==> src/rtl/pipe_perf_monitor_if.sv <==
// Sideband bus between the CPU probe points and pipe_perf_monitor.
// The master drives pipeline observations and read select; the slave returns counts and status.
interface pipe_perf_monitor_if #(
  parameter int CNT_W = 32
);
  logic             start_i;
  logic             hd_nostall_i;
  logic             jump_i;
  logic             branch_i;
  logic             eq_i;
  logic [31:0]      pc_i;
  logic             clear_i;
  logic [1:0]       sel_i;
  logic [CNT_W-1:0] data_o;
  logic             running_o;
  logic             done_o;

  modport master (
    output start_i, hd_nostall_i, jump_i, branch_i, eq_i, pc_i, clear_i, sel_i,
    input  data_o, running_o, done_o
  );

  modport slave (
    input  start_i, hd_nostall_i, jump_i, branch_i, eq_i, pc_i, clear_i, sel_i,
    output data_o, running_o, done_o
  );
endinterface

==> src/rtl/pipe_perf_monitor.sv <==
// Saturating cycle/stall/flush counters for the 5-stage pipeline with a self-stopping cycle budget.
// Optional PC snapshot at the stop edge is built only when PERF_PC_SNAPSHOT_EN is defined.
module pipe_perf_monitor #(
  parameter int CNT_W       = 32,
  parameter int CYCLE_LIMIT = 30
) (
  input  logic                clk_i,
  input  logic                rst_i,
  pipe_perf_monitor_if.slave  bus
);
  typedef enum logic [1:0] {IDLE, RUN, DONE} state_e;

  localparam logic [CNT_W-1:0] LIMIT = CNT_W'(CYCLE_LIMIT);

  state_e           state_q, state_d;
  logic [CNT_W-1:0] cyc_q, cyc_d;
  logic [CNT_W-1:0] stall_q, stall_d;
  logic [CNT_W-1:0] flush_q, flush_d;
  logic [CNT_W-1:0] data_q, data_d;
  logic             running_q, running_d;
  logic             done_q, done_d;
  logic [CNT_W-1:0] snap_rd;
  logic             stall_ev, flush_ev;

  function automatic logic [CNT_W-1:0] sat_inc(input logic [CNT_W-1:0] v, input logic en);
    return (en && (v != '1)) ? v + CNT_W'(1) : v;
  endfunction

  // A bubble caused by a control transfer is a flush, not a load-use stall.
  assign stall_ev = !bus.hd_nostall_i && !bus.jump_i && !bus.branch_i;
  assign flush_ev = bus.jump_i || (bus.branch_i && bus.eq_i);

  always_comb begin
    // NOTE: every always_comb output gets a default first so no path leaves it unassigned (no latch).
    state_d = state_q;
    cyc_d   = cyc_q;
    stall_d = stall_q;
    flush_d = flush_q;
    if (bus.clear_i) begin
      state_d = IDLE;
      cyc_d   = '0;
      stall_d = '0;
      flush_d = '0;
    end else begin
      unique case (state_q)
        IDLE: if (bus.start_i) state_d = RUN;
        RUN: if (bus.start_i) begin
          cyc_d   = sat_inc(cyc_q, 1'b1);
          stall_d = sat_inc(stall_q, stall_ev);
          flush_d = sat_inc(flush_q, flush_ev);
          if ((CYCLE_LIMIT != 0) && (cyc_d == LIMIT)) state_d = DONE;
        end
        DONE: ;
        default: state_d = IDLE;
      endcase
    end

    running_d = (state_d == RUN);
    done_d    = (state_d == DONE);

    unique case (bus.sel_i)
      2'd0:    data_d = cyc_q;
      2'd1:    data_d = stall_q;
      2'd2:    data_d = flush_q;
      default: data_d = snap_rd;
    endcase
  end

  always_ff @(posedge clk_i) begin
    // NOTE: sequential state uses non-blocking assignment so every flop samples pre-edge values.
    if (rst_i) begin
      state_q   <= IDLE;
      cyc_q     <= '0;
      stall_q   <= '0;
      flush_q   <= '0;
      data_q    <= '0;
      running_q <= 1'b0;
      done_q    <= 1'b0;
    end else begin
      state_q   <= state_d;
      cyc_q     <= cyc_d;
      stall_q   <= stall_d;
      flush_q   <= flush_d;
      data_q    <= data_d;
      running_q <= running_d;
      done_q    <= done_d;
    end
  end

`ifdef PERF_PC_SNAPSHOT_EN
  logic [CNT_W-1:0] snap_q, snap_d;

  // RUN->DONE only happens through the limit stop, so this marks the stop edge.
  always_comb begin
    snap_d = snap_q;
    if (bus.clear_i)                              snap_d = '0;
    else if ((state_q == RUN) && (state_d == DONE)) snap_d = CNT_W'(bus.pc_i);
  end

  always_ff @(posedge clk_i) begin
    if (rst_i) snap_q <= '0;
    else       snap_q <= snap_d;
  end

  assign snap_rd = snap_q;
`else
  logic unused_pc;
  assign unused_pc = ^bus.pc_i;
  assign snap_rd   = '0;
`endif

  assign bus.data_o    = data_q;
  assign bus.running_o = running_q;
  assign bus.done_o    = done_q;
endmodule

==> src/flat_wrapper.sv <==
// flat-port wrapper written by rule: the top's interface ports become plain ports
module pipe_perf_monitor_flat 
#(
  parameter int CNT_W       = 32,
  parameter int CYCLE_LIMIT = 30
)
  (clk_i, rst_i, bus_start_i, bus_hd_nostall_i, bus_jump_i, bus_branch_i, bus_eq_i, bus_pc_i, bus_clear_i, bus_sel_i, bus_data_o, bus_running_o, bus_done_o);
  pipe_perf_monitor_if #(.CNT_W(CNT_W)) bus_i ();
  input  logic clk_i;
  input  logic rst_i;
  input wire logic [$bits(bus_i.start_i)-1:0] bus_start_i;
  input wire logic [$bits(bus_i.hd_nostall_i)-1:0] bus_hd_nostall_i;
  input wire logic [$bits(bus_i.jump_i)-1:0] bus_jump_i;
  input wire logic [$bits(bus_i.branch_i)-1:0] bus_branch_i;
  input wire logic [$bits(bus_i.eq_i)-1:0] bus_eq_i;
  input wire logic [$bits(bus_i.pc_i)-1:0] bus_pc_i;
  input wire logic [$bits(bus_i.clear_i)-1:0] bus_clear_i;
  input wire logic [$bits(bus_i.sel_i)-1:0] bus_sel_i;
  output wire logic [$bits(bus_i.data_o)-1:0] bus_data_o;
  output wire logic [$bits(bus_i.running_o)-1:0] bus_running_o;
  output wire logic [$bits(bus_i.done_o)-1:0] bus_done_o;
  assign bus_i.start_i = bus_start_i;
  assign bus_i.hd_nostall_i = bus_hd_nostall_i;
  assign bus_i.jump_i = bus_jump_i;
  assign bus_i.branch_i = bus_branch_i;
  assign bus_i.eq_i = bus_eq_i;
  assign bus_i.pc_i = bus_pc_i;
  assign bus_i.clear_i = bus_clear_i;
  assign bus_i.sel_i = bus_sel_i;
  assign bus_data_o = bus_i.data_o;
  assign bus_running_o = bus_i.running_o;
  assign bus_done_o = bus_i.done_o;
  pipe_perf_monitor #(.CNT_W(CNT_W), .CYCLE_LIMIT(CYCLE_LIMIT)) u_core (.clk_i(clk_i), .rst_i(rst_i), .bus(bus_i));
endmodule
==> config.mk <==
export PLATFORM = asap7
export DESIGN_NAME = pipe_perf_monitor_flat
export DESIGN_NICKNAME = d
export VERILOG_FILES = /design/src/rtl/pipe_perf_monitor_if.sv /design/src/rtl/pipe_perf_monitor.sv /design/src/flat_wrapper.sv
export SDC_FILE = /design/constraint.sdc
export NUM_CORES = 1
export LEC_CHECK = 0
export BUFFER_PORTS_ARGS = -buffer_cell BUFx4_ASAP7_75t_R
export CORE_MARGIN = 0.75
export CORE_UTILIZATION = 50
export CORNER = TC
export DETAILED_ROUTE_END_ITERATION = 10
export PLACE_DENSITY = 0.7
export SYNTH_ARGS = -nofsm -noshare
export SYNTH_HDL_FRONTEND = slang
export SYNTH_SLANG_ARGS = --single-unit
==> constraint.sdc <==
# times in ps, capacitances in fF
create_clock -name clk_i -period 430 [get_ports clk_i]
set_input_delay 43 -clock clk_i [delete_from_list [all_inputs] [get_ports clk_i]]
set_output_delay 43 -clock clk_i [all_outputs]
set_load 2 [all_outputs]
---- Word level (Yosys, flattened, before mapping) ----
Cells that the tools add are included.
W data, S select, Z words.
word-level totals
  input port bits ......................... 42
  logic and storage cells ................. 42
  output and inout bits ................... 34
  register bits after elaboration ......... 132
operators by class
  equal/unequal tests ..................... 10
  reductions and logical operators ........ 15
  add/subtract/negate cells ............... 3
  multiplexer cells ....................... 7
operators by type and width
  cell                     number
  $add A32 B1 Y32 const B  3
  $ne A32 B32 Y1 const B   3
  $pmux W32 S3             1
  $eq A32 B5 Y1 const B    1
  $mux W32                 1
  $mux W2                  4
  $eq A2 B1 Y1 const B     3
  $eq A2 B2 Y1 const B     3
  $pmux W2 S3              1
  $reduce_and A3 Y1        2
  $logic_and A1 B1 Y1      5
  $logic_not A2 Y1         2
  $logic_not A1 Y1         3
  $reduce_and A2 Y1        1
  $reduce_or A2 Y1         1
  $logic_or A1 B1 Y1       1

---- Depth between registers and ports, before layout ----
Gate-level depths: netlist of run 1.
  depth in word-level cells ............... 8
  gate-level depth with buffers ........... 11
  mapped depth without buffers ............ 8

---- Worst setup path after synthesis of run 1 ----
Ideal clock, no wire load.
  kind .................................... register to register
  start ................................... reg u_core.cyc_q[3]
  end ..................................... reg u_core.done_q (netlist: u_core.bus.done_o)
  period minus slack after synthesis ...... 413.4 ps
  buffers on the path ..................... 1
  stages on the path, launching flop included .. 10
  slack ................................... 16.6 ps
  required time ........................... 409.1 ps
  arrival time ............................ 392.5 ps
  library setup time ...................... 20.9 ps
  cell sequence ........................... DFFHQNx1 OR5x1 OR3x1 BUFx6f OR2x6 NOR3x1 XNOR2x2 OR5x1 OR5x1 OAI21x1
on the way
  word-level cells in the longest chain between the ends .. 8
  elaborated cells between the ends (all ways) .. 9
  those cells by class .................... 1 x add/sub; 3 x eq/ne; 5 x mux
RTL lines
  element                                                   line                     source
  from (decl)                                               pipe_perf_monitor.sv:16  logic [CNT_W-1:0] cyc_q, cyc_d;
  from (signal assigned)                                    pipe_perf_monitor.sv:81  cyc_q <= cyc_d;
  $add A32 B1 Y32 / $ne A32 B32 Y1 (equally long branches)  pipe_perf_monitor.sv:26  return (en && (v != '1)) ? v + CNT_W'(1) : v;
  $mux W32 *                                                pipe_perf_monitor.sv:26
  $eq A32 B5 Y1 *                                           pipe_perf_monitor.sv:51  if ((CYCLE_LIMIT != 0) && (cyc_d == LIMIT)) state_d = DONE;
  $mux W2 *                                                 pipe_perf_monitor.sv:51
  $mux W2 *                                                 pipe_perf_monitor.sv:47  RUN: if (bus.start_i) begin
  $pmux W2 S3 *                                             pipe_perf_monitor.sv:45  unique case (state_q)
  $mux W2 *                                                 pipe_perf_monitor.sv:39  if (bus.clear_i) begin
  $eq A2 B2 Y1 *                                            pipe_perf_monitor.sv:59  done_d = (state_d == DONE);
  to (signal assigned)                                      pipe_perf_monitor.sv:86  done_q <= done_d;
  to (decl)                                                 pipe_perf_monitor.sv:21  logic done_q, done_d;
Mark *: on every way between the ends. The rest lies on a longest branch, timed or not.
A chain may end at the register's enable or synchronous reset.

---- Final worst setup path of run 1 ----
  start ................................... reg u_core.cyc_q[17]
  end ..................................... reg u_core.done_q (netlist: u_core.bus.done_o)
The elaborated chain is that of the path after synthesis.

==> qor.csv, run 1 <==
metric;value;unit
status;completed;
Tcrit/Tclk final;96.3;%
via count;6956;
grt ovf;0;
CTS tree;built;
Die Width;15.6;um
Int Pwr;638;uW
Routed Antenna Nets;0;
crit path time final;414;ps
Startpoint Class;register;
vias in the first global route;6458;
setup TNS;0;ps
Hold Path Class;in -> reg;
Routed M4 length;179;um
first-pass GRT wire length;3.11;mm
Syn. warnings;1;
I/O pins;76;
DR vias/cell;7.40;
number of setup violations in the final report;0;
GRT Util Overall;9.95;%
Peak Freq;2.42;GHz
sequential area share after synthesis;38.4;%
CTS max path bufs;2;
commonest cells in the netlist;DFFHQNx1, AND2x2, INVx1;
design area;113;sq um
Setup Skew;5.41;ps
critical path class;reg -> reg;
row cnt;51;
area grow syn2layout;13.9;%
Slew Viols, Final;0;
Static Leak;0.111;uW
insertion delay to the later sink of the worst-skew pair;84;ps
top cell type's share of synthesized area;38.4;%
Post-synth ARST share;0;%
layout cell share with drive strength beyond 1;37.5;%
routability cong.;0.575;
Area after DPL;107;sq um
wire per inst;2.04;um
WHS Path Cells;3;
synth unique cells;32;
Post-Syn Area per Cell;0.130;sq um
Die Y;15.6;um
Critical Path Fanout Max;9;
Final HPWL DP;1.42;mm
worst reg2reg path startpoint;u_core.cyc_q[17];
final net count;868;
P_sw;171;uW
ANT cells;0;
leading area contributor after synthesis;DFFHQNx1;
drt pass-1 iters;4;
post-synthesis cell area;98.8;sq um
peak supply drop;0.00233;V
Synth Instances;760;
clock share of power;49.2;%
pwr/cell area;7200;mW/mm^2
largest net degree at the start of global routing;39;
max cap viols;0;
most common cell in the synthesized netlist;DFFHQNx1;
switching share of power;21.2;%
R2R depth;9;
DRC viols;0;
die area;242;sq um
FF-to-FF setup slack;16;ps
crit end category;register;
CTS H-tree depth;4;
M3 Routed Length;944;um
Flop pwr share;45.0;%
top_reg_cell synth;DFFHQNx1;
DRT Wirelength;1.92;mm
critical path's slowest cell;DFFHQNx1;
Worst R2R End;u_core.bus.done_o;
hold_buf cts;0;
Final Hold Fails;0;
WP data required;498;ps
CP arrival;482;ps
Final Power;810;uW
TritonCTS buffer count;17;
hold path startpoint;bus_start_i;
M2 Routed Length;754;um
Synth Register Bits;130;
post-cts resize count;0;
ranking of synthesized cells by area;DFFHQNx1, AND2x2, OA22x2;
cell breakdown of the critical path;OR4x1, OR4x2, BUFx3, NOR3x2, NOR3x1, XNOR2x2, OR5x1, OR5x1, OAI21x1;
Initial Utilization;51.1;%
PortBufs;43;
post-synthesis net count;802;
Worst path max stage delay;71;ps
core area;193;sq um
hold endpoint;u_core.state_q[0];
clock sink total;130;
Slew @ Worst Pin;233;ps
Slew HR;27.3;%
crit-path most repeated cell;OR5x1;
root buffer cell;BUFx4;
combinational share of power;5.8;%
DRT iter0 DRCs;152;
Clk pin slew, worst setup/hold paths;14;ps
RSZ-0062 raised after global routing;no;
Post-CTS Setup Repair Bufs;0;
[cells in the final DEF (no fill, tap or decap), types with 27 or more instances in the layout]
cell type / count
AND2x2: 64
AND3x1: 44
AO21x1: 43
BUFx3: 44
BUFx4: 44
DFFHQNx1: 130
INVx1: 62
NAND2x1: 39
NOR2x1: 51
OA22x2: 32
OAI21x1: 27
OR2x2: 27
OR3x1: 53
OR4x1: 31
[per-stage QoR]
step	utilization, %	hold WS, ps	instances	setup slack [ps]
final	58.2	17.8	940	16.1
after detailed placement	55.3	56.3	909	21.4
after floorplan	-	54.1	760	16.6
after CTS	58.2	15.0	940	20.5
after global routing	58.2	14.2	940	10.9
after global placement	55.3	55.0	909	23.8
[routing by layer]
metal  share of wire (%)  track usage [%]  vias to the layer above
M1                     -                -                     2762
M2                    39             23.4                     3805
M4                   9.3             2.40                       41
M6                     0                0                        0
M5                   2.0             2.60                        0
M3                    49             20.0                      348
M7                     0                0                        -
[cell families (layout without fill, tap and decap cells)]
| logic type | Yosys count | in the layout | synth area share, % |
|---|---|---|---|
| AO/OA/AOI/OAI | 148 | 148 | 17.3 |
| XOR/XNOR | 35 | 35 | 5.68 |
| buffers and inverters | 102 | 180 | 5.87 |
| flip-flops | 130 | 130 | 38.4 |
| AND/OR/NAND/NOR | 345 | 345 | 32.7 |
[power groups by stage]
stage,sequential (uW),combinational [uW],clock [uW]
floorplan,376,36.0,0
global placement,375,46.5,0
detailed placement,376,46.6,0
CTS,365,46.9,401
global route,364,49.1,413
finish,365,46.8,398
[cell type report]
cell class                      instances  area [sq um]
Timing Repair Buffer                   87          8.24
Multi-Input combinational cell        528          55.1
Sequential cell                       130          37.9
Clock buffer                           26          5.19
Clock inverter                          5         0.394
Fill cell                             950          80.8
Tap cell                              102          2.97
Inverter                               62          2.71
[how the worst max path moves through the flow]
stage	start	end	slack, ps	cells after the start
5_1_grt	u_core.cyc_q[4]	u_core.state_q[0]	11	8
4_1_cts	u_core.cyc_q[4]	u_core.state_q[0]	20	8
3_3_place_gp	u_core.cyc_q[17]	u_core.bus.done_o	24	9
2_1_floorplan	u_core.cyc_q[3]	u_core.bus.done_o	17	9
6_report	u_core.cyc_q[17]	u_core.bus.done_o	16	9
3_5_place_dp	u_core.cyc_q[17]	u_core.bus.done_o	21	9
[worst max-delay path: cells and delay by family (launching register included)]
kind            cells  cell delay, ps
simple gates        6             251
flops               1              71
xor+xnor            1              33
buf+inv             1              26
compound gates      1              15
[sequential cells by signal, summed over array words and instances (netlist names)]
signal,flops
u_core.cyc_q,32
u_core.flush_q,32
u_core.stall_q,32
u_core.bus.data_o,32
u_core.bus.done_o,1
u_core.state_q,1
(Power assumes the default switching activity.)
==> inputs of run 2 (changes only) <==
--- a/config.mk
+++ b/config.mk
@@ -11,6 +11,7 @@
 export CORNER = TC
 export DETAILED_ROUTE_END_ITERATION = 10
 export PLACE_DENSITY = 0.7
+export RECOVER_POWER = 25
 export SYNTH_ARGS = -nofsm -noshare
 export SYNTH_HDL_FRONTEND = slang
 export SYNTH_SLANG_ARGS = --single-unit
==> run 2 against run 1 <==
  * First-iteration DRC count increased by 7.2%
  * Largest cell class unchanged
  * Clock skew increased by 0.13 ps
  * Clock power about the same
  * Flip-flop and latch count unchanged
  * Global-route usage unchanged
==> qor.csv, run 2 (same netlist as run 1, synthesis figures left out) <==
metric;value;unit;change
status;completed;;
worst reg2reg path startpoint;u_core.cyc_q[17];;
WP data required;498;ps;about the same
pwr/cell area;7190;mW/mm^2;about the same
Worst path max stage delay;71;ps;about the same
peak supply drop;0.00233;V;-0.13%
cell breakdown of the critical path;OR4x1, OR4x2, BUFx3, NOR3x2, NOR3x1, XNOR2x2, OR5x1, OR5x1, OAI21x1;;
Critical Path Fanout Max;9;;unchanged
CP startpoint;u_core.cyc_q[17];;
DRT iter0 DRCs;163;;+7.2%
DRT Wirelength;1.92;mm;+0.10%
grt peak-use layer;M2;;
commonest cells after routing, fill and taps aside;DFFHQNx1, AND2x2, INVx1;;
Die Y;15.6;um;unchanged
R2R depth;9;;unchanged
root buffer cell;BUFx4;;
area grow syn2layout;13.8;%;about the same
RSZ-0062 raised after global routing;no;;
GR Layer Usage M3;20.0;%;unchanged
Worst R2R End;u_core.bus.done_o;;
vias in the first global route;6458;;unchanged
CTS tree;built;;
layout cell share with drive strength beyond 1;37.5;%;unchanged
CP arrival;481;ps;about the same
grt ovf;0;;unchanged
die area;242;sq um;unchanged
M4 usage;2.40;%;unchanged
FF-to-FF setup slack;17;ps;about the same
post-cts resize count;0;;unchanged
Slew @ Worst Pin;230;ps;-2.73 ps
Startpoint Class;register;;
Post-CTS Setup Repair Bufs;0;;unchanged
final net count;868;;unchanged
I/O pins;76;;unchanged
Setup Skew;5.54;ps;+0.134 ps
critical path class;reg -> reg;;
setup TNS;0;ps;unchanged
CTS H-tree depth;4;;unchanged
Static Leak;0.111;uW;about the same
number of setup violations in the final report;0;;unchanged
drt pass-1 iters;4;;unchanged
via count;6980;;+0.35%
row cnt;51;;unchanged
wire per inst;2.04;um;+0.10%
GRT Util Overall;9.95;%;unchanged
Initial Utilization;51.1;%;unchanged
core area;193;sq um;unchanged
insertion delay to the later sink of the worst-skew pair;84;ps;about the same
Clk pin slew, worst setup/hold paths;14;ps;about the same
ANT cells;0;;unchanged
crit path to;u_core.bus.done_o;;
critical path's slowest cell;DFFHQNx1;;
crit path time final;413;ps;-1.21 ps
Hold Path Class;in -> reg;;
Slew HR;28.1;%;+0.85 points
CTS max path bufs;2;;unchanged
commonest non-fill, non-tap cell in the layout;DFFHQNx1;;
largest net degree at the start of global routing;39;;unchanged
TritonCTS buffer count;17;;unchanged
PortBufs;43;;unchanged
Final HPWL DP;1.42;mm;unchanged
fillers;951;;+0.11%
Layout Utilization;58.2;%;about the same
crit-path most repeated cell;OR5x1;;
first-pass GRT wire length;3.11;mm;unchanged
Tcrit/Tclk final;96.0;%;-0.28 points
Peak Freq;2.42;GHz;+0.29%
routability cong.;0.575;;unchanged
crit end category;register;;
Routed Antenna Nets;0;;unchanged
routing usage on M2;23.4;%;unchanged
Final Hold Fails;0;;unchanged
max cap viols;0;;unchanged
DRC viols;0;;unchanged
Die Width;15.6;um;unchanged
hold_buf cts;0;;unchanged
clock sink total;130;;unchanged
DR vias/cell;7.43;;+0.35%
Slew Viols, Final;0;;unchanged
run 2: metrics by stage:
stage / setup slack, ps / hold slack (ps) / std cells / power (uW) / cell area, sq um
floorplan: 16.6 / 54.1 / 760 / 412 / 98.8
global placement: 23.8 / 55.0 / 909 / 422 / 107
detailed placement: 21.4 / 56.3 / 909 / 422 / 107
CTS: 20.5 / 15.0 / 940 / 812 / 113
global route: 10.9 / 14.2 / 940 / 826 / 112
finish: 17.3 / 18.2 / 940 / 809 / 112
run 2: cell type report:
cell class	count	area [sq um]	share of cell area (%)
inverters	62	2.71	2.41
well taps	102	2.97	2.64
multi-input cells	528	55.1	49.0
clock inverters	5	0.394	0.350
repair buffers	87	8.21	7.30
flip-flops and latches	130	37.9	33.7
clock buffers	26	5.19	4.61
run 2: worst min path at each step:
stage          slack [ps]          startpoint                 end  cells after the start
6_report               18         bus_start_i   u_core.state_q[0]                      3
5_1_grt                14         bus_start_i   u_core.state_q[0]                      3
4_1_cts                15         bus_start_i   u_core.state_q[0]                      3
3_5_place_dp           56  u_core.flush_q[31]  u_core.flush_q[31]                      1
3_3_place_gp           55  u_core.flush_q[31]  u_core.flush_q[31]                      1
2_1_floorplan          54  u_core.flush_q[31]  u_core.flush_q[31]                      1
run 2: worst max-delay path: cells and delay by family, from the launching register on:
| kind | cells | cell delay, ps |
|---|---|---|
| XOR/XNOR | 1 | 33 |
| buffers and inverters | 1 | 26 |
| AO/OA/AOI/OAI | 1 | 15 |
| AND/OR/NAND/NOR | 6 | 251 |
| flip-flops | 1 | 71 |
run 2: per-layer routing:
metal,routed length (um),vias to the layer above
M1,-,2762
M2,763,3791
M3,951,382
M4,166,45
M5,37,0
M6,0,0
M7,0,-
run 2: power breakdown:
group          total (uW)  switching [uW]  internal (uW)  leakage, uW
clock network         397             144            253      0.00816
registers             365            1.16            363       0.0285
logic                46.9            25.3           21.5       0.0744
==> inputs of run 3 (changes only) <==
==> constraint.sdc (replaced) <==
# times in ps, capacitances in fF
create_clock -name clk_i -period 430 [get_ports clk_i]
set_input_delay 86 -clock clk_i [delete_from_list [all_inputs] [get_ports clk_i]]
set_output_delay 86 -clock clk_i [all_outputs]
set_load 2 [all_outputs]
==> run 3 against run 2 <==
  * Critical path depth down 1
  * Setup slack better by 3.5 ps
  * Cell count down 0.11%
  * Combinational power down 0.9%
  * Register-to-register slack better by 4 ps
  * Die area unchanged
  * Clock skew down 0.31 ps
  * Critical path type unchanged
  * Largest power group unchanged
  * Via count up 0.16%
==> qor.csv, run 3 (same netlist as run 1, synthesis figures left out) <==
metric;value;unit;change
Critical Path Fanout Max;6;;-3
CP arrival;486;ps;+5 ps
routability cong.;0.595;;+3.5%
vias in the first global route;6359;;-1.5%
DRC viols;0;;unchanged
status;completed;;
WHS Path Cells;2;;-1
wire per inst;2.06;um;+1.0%
M3 Routed Length;921;um;-3.2%
number of setup violations in the final report;0;;unchanged
DRT Wirelength;1.94;mm;+0.94%
Initial Utilization;51.1;%;unchanged
DR vias/cell;7.45;;+0.26%
Routed Antenna Nets;0;;unchanged
M2 Routed Length;784;um;+2.8%
die area;242;sq um;unchanged
Worst R2R End;u_core.state_q[0];;
Final Hold Fails;0;;unchanged
Peak Freq;2.44;GHz;+0.86%
setup TNS;0;ps;unchanged
hold path startpoint;rst_i;;
Final Power;811;uW;+0.31%
Post-CTS Setup Repair Bufs;0;;unchanged
insertion delay to the later sink of the worst-skew pair;84;ps;about the same
post-cts resize count;0;;unchanged
worst reg2reg path startpoint;u_core.cyc_q[4];;
Setup WS pre-CTS;18.1;ps;-3.28 ps
I/O pins;76;;unchanged
Slew Viols, Final;0;;unchanged
Clk pin slew, worst setup/hold paths;15;ps;about the same
area grow syn2layout;13.7;%;
R2R depth;8;;-1
Setup Skew;5.23;ps;-0.311 ps
RSZ-0062 raised after global routing;no;;
CTS tree;built;;
Non-Filler Instances;939;;-0.11%
CTS max path bufs;2;;unchanged
CTS H-tree depth;4;;unchanged
crit end category;register;;
peak supply drop;0.00283;V;+21%
DRT iter0 DRCs;223;;+37%
core area;193;sq um;unchanged
max cap viols;0;;unchanged
hold endpoint;u_core.bus.data_o[14];;
via count;6991;;+0.16%
first-pass GRT wire length;3.07;mm;-1.2%
commonest cells after routing, fill and taps aside;DFFHQNx1, AND2x2, INVx1;;
Final HPWL DP;1.41;mm;-0.21%
ANT cells;0;;unchanged
commonest non-fill, non-tap cell in the layout;DFFHQNx1;;
Slew HR;24.0;%;-4.1 points
pwr/cell area;7220;mW/mm^2;+0.41%
clock sink total;130;;unchanged
Die Width;15.6;um;unchanged
WP data required;507;ps;+9 ps
Tcrit/Tclk final;95.2;%;-0.82 points
critical path class;reg -> reg;;
layout cell share with drive strength beyond 1;37.4;%;-0.075 points
PortBufs;43;;unchanged
drt pass-1 iters;2;;-2
Fin Hold WS;45.9;ps;+27.7 ps
hold_buf cts;0;;unchanged
crit path time final;409;ps;-3.52 ps
largest net degree at the start of global routing;41;;+5.1%
Die Y;15.6;um;unchanged
grt ovf;0;;unchanged
row cnt;51;;unchanged
Static Leak;0.111;uW;-0.21%
setup slack after layout;20.8;ps;+3.52 ps
TritonCTS buffer count;17;;unchanged
Startpoint Class;register;;
final net count;866;;-0.23%
cell total after placement;907;;-0.22%
Hold Path Class;in -> reg;;
Slew @ Worst Pin;243;ps;+13.1 ps
FF-to-FF setup slack;21;ps;+4 ps
Routed M4 length;175;um;+5.4%
GRT Util Overall;9.84;%;-0.11 points
root buffer cell;BUFx4;;
-- run 3: critical path, stage by stage, from the launching register on --
cell	delay, ps
DFFHQNx1	54
OR5x1	60
OR3x1	54
OR2x6	39
OR4x1	48
XOR2x2	33
OR5x1	41
OR5x1	46
OA21x2	25
-- run 3: cell type report --
class / instances / area [sq um]
inverters: 62 / 2.71
repair buffers: 85 / 8.03
clock buffers: 28 / 5.32
fillers: 990 / 81.0
well taps: 102 / 2.97
flip-flops and latches: 130 / 37.9
clock inverters: 4 / 0.321
multi-input cells: 528 / 55.1
-- run 3: worst max path at each step --
stage,cells after the start,endpoint,startpoint,slack [ps]
5_1_grt,8,u_core.state_q[0],u_core.cyc_q[4],13
6_report,8,u_core.state_q[0],u_core.cyc_q[4],21
2_1_floorplan,9,u_core.bus.done_o,u_core.cyc_q[3],17
3_5_place_dp,9,u_core.stall_q[29],bus_start_i,18
3_3_place_gp,9,u_core.stall_q[29],bus_start_i,20
4_1_cts,8,u_core.state_q[0],u_core.cyc_q[4],21
-- run 3: metrics by stage --
step / cell area, sq um / util (%)
finish: 112 / 58.1
floorplan: 98.8 / -
detailed placement: 107 / 55.2
global placement: 107 / 55.2
CTS: 112 / 58.1
global route: 112 / 58.1
-- run 3: report_power, final --
part	internal [uW]	total [uW]	switching [uW]
Combinational	21.1	46.5	25.3
Clock	255	400	146
Sequential	363	365	1.14
-- run 3: layer usage --
layer,vias up,track usage [%],share of wire (%)
M7,-,0,0
M6,0,0,0
M5,0,2.94,2.8
M4,50,2.39,9.0
M3,402,19.2,48
M2,3780,23.4,40
M1,2759,-,-
